===== src/rtl/decoder_nto2n_seq.sv =====
// Registered N-to-2^N one-hot decoder with valid/ready select, programmable hold and auto-scan.
// Optional abort input is enabled by defining DECODER_ABORT_EN.
module decoder_nto2n_seq #(
    parameter int N_SEL  = 3,
    parameter int HOLD_W = 4
) (
    input  logic                  clk,
    input  logic                  rst_n,
    input  logic                  sel_valid,
    output logic                  sel_ready,
    input  logic [N_SEL-1:0]      sel,
    input  logic [HOLD_W-1:0]     hold,
    input  logic                  scan_start,
`ifdef DECODER_ABORT_EN
    input  logic                  abort,
`endif
    output logic [(2**N_SEL)-1:0] y,
    output logic                  busy,
    output logic                  done
);

    localparam int OUTS = 2**N_SEL;
    localparam logic [OUTS-1:0] ONE = {{(OUTS-1){1'b0}}, 1'b1};

    typedef enum logic [1:0] {IDLE, HOLD, SCAN} state_t;

    state_t            state, state_n;
    logic [HOLD_W-1:0] cnt, cnt_n;
    logic [HOLD_W-1:0] h_len, h_len_n;
    logic [N_SEL-1:0]  idx, idx_n;
    logic [OUTS-1:0]   y_n;
    logic [HOLD_W-1:0] hold_eff;
    logic              last;
    logic              last_line;
    logic              abort_i;

`ifdef DECODER_ABORT_EN
    assign abort_i = abort;
`else
    assign abort_i = 1'b0;
`endif

    // h_len stores the effective length (never 0), so H-1 cannot underflow.
    assign hold_eff  = (hold == '0) ? HOLD_W'(1) : hold;
    assign last      = (cnt == (h_len - HOLD_W'(1)));
    assign last_line = (idx == '1);

    assign busy = (state != IDLE);

    always_comb begin
        sel_ready = 1'b0;
        done      = 1'b0;
        case (state)
            IDLE: sel_ready = ~scan_start;
            HOLD: begin
                sel_ready = last & ~abort_i;
                done      = last & ~abort_i;
            end
            SCAN: done = last & last_line & ~abort_i;
            default: ;
        endcase
    end

    always_comb begin
        state_n = state;
        cnt_n   = cnt;
        h_len_n = h_len;
        idx_n   = idx;
        y_n     = y;
        case (state)
            IDLE: begin
                y_n   = '0;
                cnt_n = '0;
                if (scan_start) begin
                    state_n = SCAN;
                    idx_n   = '0;
                    h_len_n = hold_eff;
                    y_n     = ONE;
                end else if (sel_valid) begin
                    state_n = HOLD;
                    idx_n   = sel;
                    h_len_n = hold_eff;
                    y_n     = ONE << sel;
                end
            end
            HOLD: begin
                if (last) begin
                    cnt_n = '0;
                    // Back-to-back accept reloads in place so y never drops to zero.
                    if (sel_valid) begin
                        idx_n   = sel;
                        h_len_n = hold_eff;
                        y_n     = ONE << sel;
                    end else begin
                        state_n = IDLE;
                        y_n     = '0;
                    end
                end else begin
                    cnt_n = cnt + HOLD_W'(1);
                end
            end
            SCAN: begin
                if (last) begin
                    cnt_n = '0;
                    if (last_line) begin
                        state_n = IDLE;
                        y_n     = '0;
                    end else begin
                        idx_n = idx + N_SEL'(1);
                        y_n   = ONE << (idx + N_SEL'(1));
                    end
                end else begin
                    cnt_n = cnt + HOLD_W'(1);
                end
            end
            default: begin
                state_n = IDLE;
                y_n     = '0;
                cnt_n   = '0;
            end
        endcase
        if (abort_i && state != IDLE) begin
            state_n = IDLE;
            y_n     = '0;
            cnt_n   = '0;
        end
    end

    always_ff @(posedge clk) begin
        if (!rst_n) begin
            state <= IDLE;
            cnt   <= '0;
            h_len <= '0;
            idx   <= '0;
            y     <= '0;
        end else begin
            state <= state_n;
            cnt   <= cnt_n;
            h_len <= h_len_n;
            idx   <= idx_n;
            y     <= y_n;
        end
    end

endmodule


===== config.mk =====
export PLATFORM = asap7
export DESIGN_NAME = decoder_nto2n_seq
export DESIGN_NICKNAME = d
export VERILOG_FILES = /design/src/rtl/decoder_nto2n_seq.sv
export SDC_FILE = /design/constraint.sdc
export NUM_CORES = 1
export LEC_CHECK = 0
export CAP_MARGIN = 0
export CORE_ASPECT_RATIO = 1.2
export CORE_MARGIN = 0.5
export CORE_UTILIZATION = 62
export CORNER = BC
export DETAILED_ROUTE_END_ITERATION = 8
export DONT_BUFFER_PORTS = 1
export PLACE_DENSITY = 0.84
export SETUP_SLACK_MARGIN = 2.0
export SLEW_MARGIN = 15
export SYNTH_ARGS = -nofsm -noshare
export SYNTH_HDL_FRONTEND = slang
export SYNTH_SLANG_ARGS = --single-unit

===== constraint.sdc =====
# times in ps, capacitances in fF
create_clock -name clk -period 215 [get_ports clk]
set_input_delay 21.5 -clock clk [delete_from_list [all_inputs] [get_ports clk]]
set_output_delay 21.5 -clock clk [all_outputs]
set_load 1 [all_outputs]

== Word-level counts from Yosys, hierarchy flattened ==
Index checks and enable logic that the tools add are counted.

* Add/subtract/negate cells: 3
* Multipliers: 0
* Div/mod/pow operators: 0
* Magnitude comparators: 0
* Eq/ne operators: 10
* Shifts and indexed selects: 2
* Multiplexer cells: 26
* Bitwise gates (word level): 4
* Reduce and logical (&&, ||, !) cells: 11

{| class="wikitable"
|+ Operators with widths
! kind !! number
|-
| $mux W8 || 5
|-
| $pmux W8 S3 || 1
|-
| $mux W4 || 4
|-
| $shl A1 B3 Y8 const A || 2
|-
| $mux W3 || 5
|-
| $mux W2 || 6
|-
| $ne A2 B2 Y1 const B || 5
|-
| $pmux W3 S3 || 1
|-
| $pmux W4 S2 || 1
|-
| $pmux W2 S3 || 1
|-
| $reduce_and A5 Y1 || 1
|-
| $add A4 B1 Y4 const B || 1
|-
| $eq A4 B4 Y1 || 1
|-
| $logic_not A4 Y1 || 1
|-
| $pmux W1 S2 || 2
|-
| $reduce_and A2 Y1 || 2
|-
| $reduce_and A4 Y1 || 1
|-
| $reduce_bool A2 Y1 || 2
|-
| $sub A4 B1 Y4 const B || 1
|-
| $add A3 B1 Y3 const B || 1
|-
| $eq A3 B3 Y1 const B || 1
|-
| $ne A3 B3 Y1 const B || 1
|-
| $not A1 Y1 || 3
|-
| $reduce_bool A3 Y1 || 1
|-
| other kinds (6) || 6
|}

* Register bits after elaboration: 21
* Bits in latches: 0
* Memory bits (writable): 0
* Memory bits (read-only): 0
* Bits of input ports: 11
* Output and inout port bits: 11
* Logic and storage cells: 61
* Memories: 0

== Depth between registers and ports, before layout ==
Gate-level depths: netlist of run 1.

* Depth after elaboration: 5
* Gate-level depth with buffers: 7

== Worst setup path after synthesis of run 1 ==
OpenSTA, ideal clock, no wires.

* Path kind: register to register
* Start: register cnt[1]
* End: register h_len[0]
* Arrival: 189.4 ps
* Required time: 199.8 ps
* Slack: 10.4 ps
* Cell stages (with the launch flop): 8
* Cell sequence: DFFHQNx1 XOR2x2 OR3x1 AO211x2 AO221x1 BUFx3 OR3x1 AND3x2

* Cells in the longest elaborated chain, start to end: 3

{| class="wikitable"
|+ Ends and longest elaborated chain
! what !! line !! RTL
|-
| from (decl) || 28 || <nowiki>logic [HOLD_W-1:0] cnt, cnt_n;</nowiki>
|-
| from (signal assigned) || 138 || <nowiki>cnt <= cnt_n;</nowiki>
|-
| $eq A4 B4 Y1 || 45 || <nowiki>assign last = (cnt == (h_len - HOLD_W'(1)));</nowiki>
|-
| $ne A2 B2 Y1 (no line) || - ||
|-
| $reduce_and A2 Y1 (no line) || - ||
|-
| to (signal assigned) || 139 || <nowiki>h_len <= h_len_n;</nowiki>
|-
| to (decl) || 29 || <nowiki>logic [HOLD_W-1:0] h_len, h_len_n;</nowiki>
|}

Every way passes these cells.
A chain may end at the register's enable or synchronous reset.

== Worst setup path after layout of run 1 ==
* Start: register h_len[1]
* End: output sel_ready

* Cells in the longest elaborated chain, start to end: 3

{| class="wikitable"
|+ Ends and longest elaborated chain
! what !! line !! RTL
|-
| $sub A4 B1 Y4 || 45 ||
|-
| $eq A4 B4 Y1 || 45 ||
|-
| $pmux W1 S2 || 53 || <nowiki>case (state)</nowiki>
|-
| to (decl) || 10 || <nowiki>output logic sel_ready,</nowiki>
|}

Every way passes these cells.

==> load_flow_metrics.sql, run 1 <==
INSERT INTO impl_metrics (metric_group, metric, value, unit) VALUES
('run_status', 'status', 'finished clean', ''),
('floorplan', 'die_area', '41.4', 'um2'),
('cells_and_area', 'area_delta_synth_final', '12.2', '%'),
('logic_synthesis', 'synth.distinct_cells', '28', ''),
('power', 'power_leakage', '13.0', 'nW'),
('min_path', 'hold_path_depth', '2', ''),
('worst_setup_path', 'worstSetupStartpointType', 'flip-flop', ''),
('clock_tree', 'cts_max_path_buffers', '2', ''),
('worst_setup_path', 'critical_path.reg2reg.startpoint', 'h_len[1]', ''),
('worst_setup_path', 'worst_ep_required_time', '194', 'ps'),
('worst_setup_path', 'cp_slowest_stage_delay', '49', 'ps'),
('clock_tree', 'cts-buffers-inserted', '3', ''),
('floorplan', 'rows', '21', ''),
('cells_and_area', 'finish.utilization', '0.737', ''),
('worst_setup_path', 'cp_cell_sequence', 'XOR2x2, OR3x1, AOI211x1, BUFx3, AO21x1, AND2x2', ''),
('sta', 'final_critical_path_time_including_i_o_delays_and_setup', '213', 'ps'),
('floorplan', 'start_util', '0.657', ''),
('worst_setup_path', 'crit_path_start', 'h_len[1]', ''),
('floorplan', 'floorplan.die.width', '5.96', 'um'),
('sta', 'tightest_slew', '47.4', 'ps'),
('route', 'ant_nets', '0', ''),
('worst_setup_path', 'r2r_slack', '12', 'ps'),
('worst_setup_path', 'timing.critical_path.arrival', '192', 'ps'),
('grt', 'tot_gr_track_use', '0.102', ''),
('logic_synthesis', 'synth_largest_area_cell', 'DFFHQNx1', ''),
('place', 'placement.io_buffers', '0', ''),
('worst_setup_path', 'critical_path.max_fanout', '4', ''),
('clock_tree', 'htree_levels', '1', ''),
('logic_synthesis', 'netlist.area_leader.share', '0.335', ''),
('cells_and_area', 'layout-drive-gt1-share', '0.374', ''),
('logic_synthesis', 'synthArstFlopShare', '0', ''),
('logic_synthesis', 'postSynthNetCount', '156', ''),
('sta', 'setup_viol_count_final', '0', ''),
('sta', 'final_cycle_share', '0.993', ''),
('floorplan', 'die_h', '6.95', 'um'),
('route', 'routed-via-count', '1356', ''),
('logic_synthesis', 'syn-mean-instance-area', '0.126', 'um2'),
('floorplan', 'design.portCount', '22', ''),
('route', 'drt_wl_total', '326', 'um'),
('min_path', 'hold_path_start', 'hold[0]', ''),
('logic_synthesis', 'netlist_top_cells_area', 'DFFHQNx1 (33%), OA211x2 (8.9%), AO32x1 (6.4%)', ''),
('sta', 'rsz_0062_raised_after_global_routing', 'yes', ''),
('cells_and_area', 'insertedDiodeCount', '0', ''),
('power', 'fin_total_pwr', '0.429', 'mW'),
('sta', 'hold_violations', '0', ''),
('logic_synthesis', 'synth_seq_area_share', '0.335', ''),
('place', 'placedCellCount', '187', ''),
('clock_tree', 'cts.clk_slew.worst_paths', '26', 'ps'),
('logic_synthesis', 'yosys.cell_count.top_type', 'DFFHQNx1', ''),
('grt', 'grt_first_pass_wirelength', '547', 'um'),
('worst_setup_path', 'timing.critical_path.buf_inv', '1', ''),
('sta', 'timing.slew.headroom', '0.852', ''),
('logic_synthesis', 'ys_ff_latch', '21', ''),
('worst_setup_path', 'r2r.worst_path.cells', '6', ''),
('power', 'pwr_density_cell', '20900', 'nW/um2'),
('place', 'hpwlAfterDp', '246', 'um'),
('worst_setup_path', 'path_class', 'reg -> out', ''),
('grt', 'grt.overflow.total', '0', ''),
('cells_and_area', 'finish.net_count', '167', ''),
('sta', 'finClkSkew', '2.62', 'ps'),
('sta', 'max_freq', '4.68', 'GHz'),
('clock_tree', 'cts.root.buffer_cell', 'BUFx2', ''),
('clock_tree', 'cts_tree', 'built', ''),
('logic_synthesis', 'syn-cell-area', '18.3', 'um2'),
('power', 'irDropWorstVdd', '10.1', 'mV'),
('min_path', 'holdCritPathClass', 'in -> reg', ''),
('worst_setup_path', 'worstSetupEndpointType', 'primary output', ''),
('grt', 'via_count_of_the_first_global_routing_pass', '1277', ''),
('worst_setup_path', 'r2r_path_end', 'h_len[0]', ''),
('min_path', 'whs_endpoint', 'h_len[0]', ''),
('sta', 'whs', '3.23', 'ps');
==> flip-flops by register name (all words and copies together) (netlist names) <==
name / count
state: 2
idx: 3
y: 8
h_len: 4
cnt: 4
==> worst register-to-register path, delay by kind of cell (launching register included) <==
kind                      cells  stage delay, ps
DFF                           1              49
and+or+nand+nor               3              54
xor gates and xnor gates      1              30
AOI/OAI and AO/OA             2              65
==> where the power goes <==
| part | internal (mW) | total [mW] | switching (mW) |
|---|---|---|---|
| registers | 0.173 | 0.187 | 0.0136 |
| logic | 0.0780 | 0.146 | 0.0677 |
| clock network | 0.0505 | 0.0969 | 0.0464 |
==> what timing repair did <==
action | CTS | global route
setup endpoints to repair | 2 | 2
hold endpoints to repair | 21 | 0
gates cloned | 0 | 0
hold buffers | 4 | 0
resized for setup | 0 | 1
pin swaps | 2 | 1
setup buffers | 2 | 0
==> area by class of cell <==
| type | instances | area (um2) |
|---|---|---|
| Clock buffer | 4 | 0.452 |
| Fill cell | 155 | 7.33 |
| Inverter | 19 | 0.831 |
| Multi-Input combinational cell | 99 | 10.9 |
| Sequential cell | 21 | 6.12 |
| Tap cell | 42 | 1.22 |
| Timing Repair Buffer | 12 | 0.991 |
==> stage by stage <==
step / setup WS (ps) / TNS (ps) / cell area, um2
2_1_floorplan: 10.4 / 0 / 18.3
3_3_place_gp: 3.75 / 0 / 19.6
3_5_place_dp: -0.486 / -0.486 / 19.6
4_1_cts: 1.80 / 0 / 20.5
5_1_grt: -4.83 / -4.83 / 20.5
6_report: 1.51 / 0 / 20.5
==> layout by cell type, fill, tap and decap left out, types with 2 or more instances in the layout <==
| cell | count |
|---|---|
| AO21x1 | 6 |
| AND4x1 | 2 |
| OR3x1 | 13 |
| BUFx3 | 8 |
| INVx1 | 19 |
| AO32x1 | 10 |
| XNOR2x1 | 2 |
| AO222x2 | 3 |
| NAND2x1 | 8 |
| XNOR2x2 | 3 |
| NOR2x1 | 3 |
| BUFx2 | 7 |
| DFFHQNx1 | 21 |
| OA211x2 | 14 |
| AND2x2 | 11 |
| XOR2x2 | 4 |
| AND3x1 | 9 |
==> worst max-delay path by stage <==
stage	to	cells past startpoint
finish	sel_ready	6
global route	sel_ready	6
CTS	sel_ready	6
detailed placement	h_len[0]	6
global placement	h_len[0]	6
floorplan	h_len[0]	7
==> layer usage <==
metal	vias up	wire [um]	GRT usage
M7	-	0	0
M3	85	181	0.222
M4	15	31	0.0292
M1	543	-	-
M5	0	10	0.0351
M2	713	103	0.206
M6	0	0	0
==> cell families after synthesis <==
logic type	synth area share
flops	0.335
fa+ha+maj	0.00717
simple gates	0.249
xor+xnor	0.0805
compound gates	0.258
buf+inv	0.0701
No activity file was read; power rests on OpenSTA's default activity.
==> run 2: changes to the inputs <==
==> constraint.sdc (replaced) <==
# times in ps, capacitances in fF
create_clock -name clk -period 215 [get_ports clk]
set_input_delay 32.25 -clock clk [delete_from_list [all_inputs] [get_ports clk]]
set_output_delay 32.25 -clock clk [all_outputs]
set_load 1 [all_outputs]
==> run 2 against run 1 <==
The flow now finishes with violations (negative setup slack). Cell area barely moved. Clock skew rose by 0.15 ps. Wire length unchanged. Clock power rose by 0.7%. Global-route usage rose by 0.052 points. Combinational power about the same. Utilization increased by 0.052 points. Cell count fell by 0.51%. Register-to-register slack worse by 5 ps. Sequential power about the same. Largest cell class unchanged.
==> load_flow_metrics.sql, run 2 (synthesis gave the netlist of run 1 again) <==
INSERT INTO impl_metrics (metric_group, metric, value, unit) VALUES
('floorplan', 'design.portCount', '22', ''),
('cells_and_area', 'finish.net_count', '166', ''),
('route', 'initialDrtViolationCount', '51', ''),
('sta', 'rsz_0062_raised_after_global_routing', 'yes', ''),
('worst_setup_path', 'worstSetupEndpointType', 'primary output', ''),
('worst_setup_path', 'timing.critical_path.buf_inv', '0', ''),
('clock_tree', 'cts_max_path_buffers', '2', ''),
('clock_tree', 'clock_latency_of_the_later_clocked_register_in_the_worst_skew_pair', '35', 'ps'),
('clock_tree', 'cts.sink_count', '21', ''),
('worst_setup_path', 'worst_ep_required_time', '183', 'ps'),
('cells_and_area', 'layout-drive-gt1-share', '0.370', ''),
('floorplan', 'placeableCoreArea', '27.9', 'um2'),
('worst_setup_path', 'timing.critical_path.arrival', '185', 'ps'),
('place', 'gpl.final_weighted_congestion', '0.479', ''),
('worst_setup_path', 'cp_cell_sequence', 'XOR2x2, OR3x1, AOI211x1, AO21x1, AND2x2', ''),
('grt', 'maximum_number_of_pins_on_one_net_before_global_route_repair', '15', ''),
('cells_and_area', 'multi_input_area', '10.9', 'um2'),
('grt', 'grt_first_pass_wirelength', '546', 'um'),
('worst_setup_path', 'slowest_stage', 'DFFHQNx1', ''),
('clock_tree', 'cts-buffers-inserted', '3', ''),
('route', 'avgViaCountPerCell', '6.95', ''),
('run_status', 'violations', 'negative setup slack', ''),
('cells_and_area', 'sequential_cell_area', '6.12', 'um2'),
('grt', 'tot_gr_track_use', '0.102', ''),
('worst_setup_path', 'worstSetupStartpointType', 'flip-flop', ''),
('clock_tree', 'cts.root.buffer_cell', 'BUFx2', ''),
('sta', 'setup_viol_count_final', '1', ''),
('place', 'hpwlAfterDp', '240', 'um'),
('worst_setup_path', 'path_class', 'reg -> out', ''),
('route', 'drt_wl_total', '326', 'um'),
('job', 'maxCapViolCount', '0', ''),
('run_status', 'status', 'finished, violations left', ''),
('sta', 'hold_violations', '0', ''),
('route', 'detail_route.drc_violations', '0', ''),
('cells_and_area', 'registers.top_by_ff_count', 'y', ''),
('cells_and_area', 'insertedDiodeCount', '0', ''),
('sta', 'tightest_slew', '46.8', 'ps'),
('place', 'placement.io_buffers', '0', ''),
('place', 'placedInstanceArea', '19.7', 'um2'),
('cells_and_area', 'layout.cell_area.non_filler', '20.5', 'um2'),
('power', 'power_leakage', '13.3', 'nW'),
('cells_and_area', 'finish.utilization', '0.737', ''),
('worst_setup_path', 'cp_slowest_stage_delay', '49', 'ps'),
('min_path', 'holdCritPathClass', 'in -> reg', ''),
('cells_and_area', 'most-common-layout-cells', 'DFFHQNx1 (21), INVx1 (19), OA211x2 (14)', ''),
('route', 'wl_per_cell', '1.66', 'um'),
('place', 'placedCellCount', '188', ''),
('sta', 'timing.slew.headroom', '0.854', ''),
('cells_and_area', 'largest_reg_flops', '8', ''),
('cells_and_area', 'area_delta_synth_final', '12.3', '%'),
('sta', 'final_critical_path_time_including_i_o_delays_and_setup', '218', 'ps'),
('sta', 'final_max_slew_viol_count', '0', ''),
('floorplan', 'die_h', '6.95', 'um'),
('sta', 'max_freq', '4.60', 'GHz'),
('grt', 'grt.overflow.total', '0', ''),
('route', 'first_pass_iters', '2', ''),
('cells_and_area', 'finalNonFillerCells', '196', ''),
('route', 'routed-via-count', '1363', ''),
('clock_tree', 'cts.clk_slew.worst_paths', '27', 'ps'),
('power', 'pwr_density_cell', '20900', 'nW/um2'),
('cells_and_area', 'n_fill_cell', '132', ''),
('cells_and_area', 'final_common_cell', 'DFFHQNx1', ''),
('worst_setup_path', 'critical_path.max_fanout', '4', ''),
('power', 'irDropWorstVdd', '9.54', 'mV'),
('route', 'ant_nets', '0', ''),
('floorplan', 'die_area', '41.4', 'um2'),
('place', 'dp_worst_setup_slack', '0.362', 'ps'),
('floorplan', 'floorplan.die.width', '5.96', 'um'),
('clock_tree', 'htree_levels', '1', ''),
('sta', 'finClkSkew', '2.78', 'ps'),
('cells_and_area', 'top_regs', 'y x8, cnt x4, h_len x4', ''),
('sta', 'setup_ws', '-2.63', 'ps'),
('floorplan', 'start_util', '0.657', ''),
('clock_tree', 'cts_tree', 'built', ''),
('worst_setup_path', 'cpLargestDelayFamily', 'flip-flops', ''),
('floorplan', 'rows', '21', ''),
('sta', 'final_cycle_share', '1.01', ''),
('grt', 'via_count_of_the_first_global_routing_pass', '1298', '');
[run 2: cell count changes in the layout (fill, tap and decap cells not counted)]
cell,before,now
BUFx6f,0,1
BUFx3,8,9
BUFx2,7,4
[run 2: repair_timing]
item | 4_1_cts | 5_1_grt
gates resized for setup | 0 | 3
setup endpoints to repair | 1 | 3
setup buffers | 2 | 1
pin swaps | 2 | 2
hold buffers | 1 | 0
hold endpoints to repair | 8 | 0
[run 2: area by class of cell]
cell class | count | area share
well taps | 42 | 0.0596
multi-input cells | 99 | 0.531
inverters | 19 | 0.0405
clock buffers | 4 | 0.0220
flip-flops and latches | 21 | 0.298
repair buffers | 11 | 0.0490
[run 2: path summary, 6_finish.rpt]
path                                from        end  slack, ps  cells past startpoint
worst max-delay path            h_len[1]  sel_ready         -3                      5
worst min-delay path             hold[1]   h_len[1]          4                      1
worst max register to register  h_len[1]       y[1]          7                      8
worst min register to register  h_len[0]   h_len[0]         53                      2
[run 2: worst reg2reg max path, stage delays in order (launching register included)]
cell	delay, ps
DFFHQNx1	49
XOR2x2	30
OR3x1	16
AOI211x1	21
BUFx3	19
BUFx3	13
BUFx6f	14
OR3x1	20
OA211x2	26
[run 2: report_power, final]
part | internal (mW) | leakage (nW) | switching, mW | total (mW)
clock | 0.0505 | 0.359 | 0.0471 | 0.0976
combinational | 0.0786 | 9.50 | 0.0661 | 0.145
sequential | 0.173 | 3.40 | 0.0140 | 0.187
[run 2: metal layers]
metal  vias up  track usage  routed length (um)
M1         540            -                   -
M3          89        0.220                 172
M7           -            0                   0
M4          17       0.0375                  36
M5           0       0.0392                  13
M2         717        0.199                 104
M6           0            0                   0
[run 2: metrics by stage]
stage	hold WS, ps	setup TNS (ps)	power [mW]
floorplan	43.3	0	0.320
global placement	33.4	0	0.330
detailed placement	33.3	0	0.331
CTS	3.58	-2.11	0.427
global route	1.40	-8.50	0.440
finish	3.67	-2.63	0.429
==> run 3: changes to the inputs <==
CAP_MARGIN = 20   (was 0)
CORE_UTILIZATION = 45   (was 62)
GPL_TIMING_DRIVEN = 0   (was default)
PLACE_DENSITY = 0.66   (was 0.84)
==> run 3 against run 2 <==
The run still ends with negative setup slack unresolved. Sequential power about the same. Count of clock-buffer cells in the layout did not move. Worst setup slack got worse by 2.1 ps. Register-to-register slack worse by 11 ps. Maximum frequency shrank 0.95%. First-iteration DRC count rose by 29%. Critical path depth did not move. Clock skew down 0.11 ps. Critical path type unchanged. Critical endpoint unchanged. Largest cell class unchanged. Largest power group unchanged. Highest routed layer unchanged.
==> load_flow_metrics.sql, run 3 (synthesis gave the netlist of run 1 again) <==
INSERT INTO impl_metrics (metric_group, metric, value, unit) VALUES
('run_status', 'status', 'finished, violations left', ''),
('run_status', 'violations', 'negative setup slack', ''),
('grt', 'grt_first_pass_wirelength', '571', 'um'),
('route', 'drt_wl_total', '354', 'um'),
('power', 'power.combinational.fraction', '0.345', ''),
('power', 'cellInternalPower', '0.308', 'mW'),
('clock_tree', 'cts.clk_slew.worst_paths', '29', 'ps'),
('route', 'first_pass_iters', '2', ''),
('sta', 'finClkSkew', '2.67', 'ps'),
('cells_and_area', 'finish.utilization', '0.541', ''),
('power', 'switching_power', '0.132', 'mW'),
('clock_tree', 'cts.sink_count', '21', ''),
('place', 'gpl.final_weighted_congestion', '0.499', ''),
('sta', 'final_critical_path_time_including_i_o_delays_and_setup', '220', 'ps'),
('grt', 'grt.overflow.total', '0', ''),
('worst_setup_path', 'worst_ep_required_time', '183', 'ps'),
('power', 'pwr-share-seq', '0.427', ''),
('grt', 'grtUsagem3', '0.171', ''),
('cells_and_area', 'area_delta_synth_final', '15.2', '%'),
('cells_and_area', 'finish.net_count', '170', ''),
('route', 'detail_route.drc_violations', '0', ''),
('clock_tree', 'cts-buffers-inserted', '3', ''),
('power', 'power_leakage', '13.3', 'nW'),
('cells_and_area', 'n_fill_cell', '200', ''),
('cells_and_area', 'top_regs', 'y x8, cnt x4, h_len x4', ''),
('grt', 'grt_use_m2', '0.184', ''),
('clock_tree', 'htree_levels', '1', ''),
('clock_tree', 'clock_latency_of_the_later_clocked_register_in_the_worst_skew_pair', '36', 'ps'),
('grt', 'global_routing_usage_on_m4', '0.0286', ''),
('route', 'initialDrtViolationCount', '66', ''),
('route', 'routed-via-count', '1367', ''),
('cells_and_area', 'multi_input_area', '10.9', 'um2'),
('cells_and_area', 'layout-drive-gt1-share', '0.386', ''),
('floorplan', 'placeableCoreArea', '39.0', 'um2'),
('worst_setup_path', 'crit_path_start', 'h_len[1]', ''),
('power', 'irDropWorstVdd', '7.09', 'mV'),
('clock_tree', 'cts_hold_repair.buffers', '0', ''),
('min_path', 'holdCritPathClass', 'in -> reg', ''),
('worst_setup_path', 'path_class', 'reg -> out', ''),
('power', 'pwr_density_cell', '20900', 'nW/um2'),
('route', 'wl_per_cell', '1.70', 'um'),
('worst_setup_path', 'timing.critical_path.arrival', '187', 'ps'),
('grt', 'via_count_of_the_first_global_routing_pass', '1271', ''),
('clock_tree', 'cts_tree', 'built', ''),
('worst_setup_path', 'worstSetupStartpointType', 'flip-flop', ''),
('grt', 'maximum_number_of_pins_on_one_net_before_global_route_repair', '13', ''),
('worst_setup_path', 'critical_path.reg2reg.startpoint', 'h_len[1]', ''),
('job', 'maxCapViolCount', '0', ''),
('power', 'clock_power_share', '0.227', ''),
('place', 'placement.io_buffers', '0', ''),
('sta', 'tightest_slew', '46.0', 'ps'),
('cells_and_area', 'most-common-layout-cells', 'DFFHQNx1 (20), INVx1 (19), OA211x2 (14)', ''),
('cells_and_area', 'finalNonFillerCells', '208', ''),
('worst_setup_path', 'critical_path.max_fanout', '4', ''),
('cells_and_area', 'insertedDiodeCount', '0', ''),
('floorplan', 'die_h', '7.99', 'um'),
('place', 'placedCellCount', '195', ''),
('floorplan', 'start_util', '0.469', ''),
('sta', 'max_freq', '4.55', 'GHz'),
('cells_and_area', 'layout.cell_area.non_filler', '21.1', 'um2'),
('cells_and_area', 'largest_reg_flops', '8', ''),
('clock_tree', 'cts.root.buffer_cell', 'BUFx2', ''),
('route', 'ant_nets', '0', ''),
('floorplan', 'floorplan.die.width', '6.82', 'um'),
('sta', 'rsz_0062_raised_after_global_routing', 'yes', ''),
('place', 'hpwlAfterDp', '256', 'um'),
('worst_setup_path', 'worstSetupEndpointType', 'primary output', ''),
('cells_and_area', 'registers.top_by_ff_count', 'y', ''),
('place', 'placedInstanceArea', '19.8', 'um2'),
('grt', 'tot_gr_track_use', '0.0835', ''),
('cells_and_area', 'sequential_cell_area', '6.14', 'um2'),
('floorplan', 'design.portCount', '22', ''),
('sta', 'timing.slew.headroom', '0.856', ''),
('clock_tree', 'cts_max_path_buffers', '2', ''),
('min_path', 'hold_path_start', 'hold[3]', ''),
('route', 'avgViaCountPerCell', '6.57', ''),
('sta', 'final_max_slew_viol_count', '0', ''),
('sta', 'final_cycle_share', '1.02', ''),
('floorplan', 'die_area', '54.5', 'um2'),
('floorplan', 'rows', '25', ''),
('sta', 'setup_ws', '-4.72', 'ps'),
('cells_and_area', 'final_common_cell', 'DFFHQNx1', ''),
('power', 'sw_frac_of_total', '0.301', ''),
('sta', 'setup_viol_count_final', '5', ''),
('sta', 'whs', '2.31', 'ps'),
('sta', 'hold_violations', '0', ''),
('grt', 'gr-max-usage-layer', 'M2', '');
## run 3: metal layers
metal | up-vias | part of all wire | wire (um)
M7 | - | 0 | 0
M6 | 0 | 0 | 0
M5 | 0 | 0.020 | 7
M4 | 13 | 0.099 | 35
M3 | 87 | 0.53 | 188
M2 | 720 | 0.34 | 122
M1 | 547 | - | -
## run 3: final cells by class
cell class	count	share of cell area
Multi-Input combinational cell	99	0.517
Sequential cell	21	0.291
Timing Repair Buffer	9	0.0401
Tap cell	50	0.0692
Inverter	19	0.0394
Buffer	6	0.0221
Clock buffer	4	0.0214
## run 3: per-stage QoR
stage	worst slack [ps]	TNS (ps)	power, mW
global placement	2.58	0	0.331
floorplan	10.4	0	0.320
global route	-10.9	-53.9	0.453
finish	-4.72	-17.0	0.440
detailed placement	-0.445	-0.445	0.332
CTS	-6.11	-7.65	0.434
## run 3: path summary, 6_finish.rpt
path / to / slack [ps] / cells after the start
max reg2reg: h_len[0] / -4 / 8
max: sel_ready / -5 / 5
min: h_len[3] / 2 / 1
min reg2reg: cnt[0] / 50 / 1
## run 3: critical path, stage by stage (launching register included)
cell and delay (ps):
DFFHQNx1 49, XOR2x2 32, OR3x1 15, AOI211x1 21
AO21x1 19, AND2x2 15
## run 3: power by group through the flow
stage / clock network (mW) / registers [mW] / logic, mW
2_1_floorplan: 0 / 0.192 / 0.128
3_3_place_gp: 0 / 0.194 / 0.137
3_5_place_dp: 0 / 0.194 / 0.138
4_1_cts: 0.101 / 0.188 / 0.145
5_1_grt: 0.106 / 0.189 / 0.158
6_report: 0.100 / 0.188 / 0.152
## run 3: timing repair
action,4_1_cts,5_1_grt
pin swaps,5,2
gates cloned,0,0
setup buffers,5,4
resized for setup,0,2
setup endpoints to repair,3,8
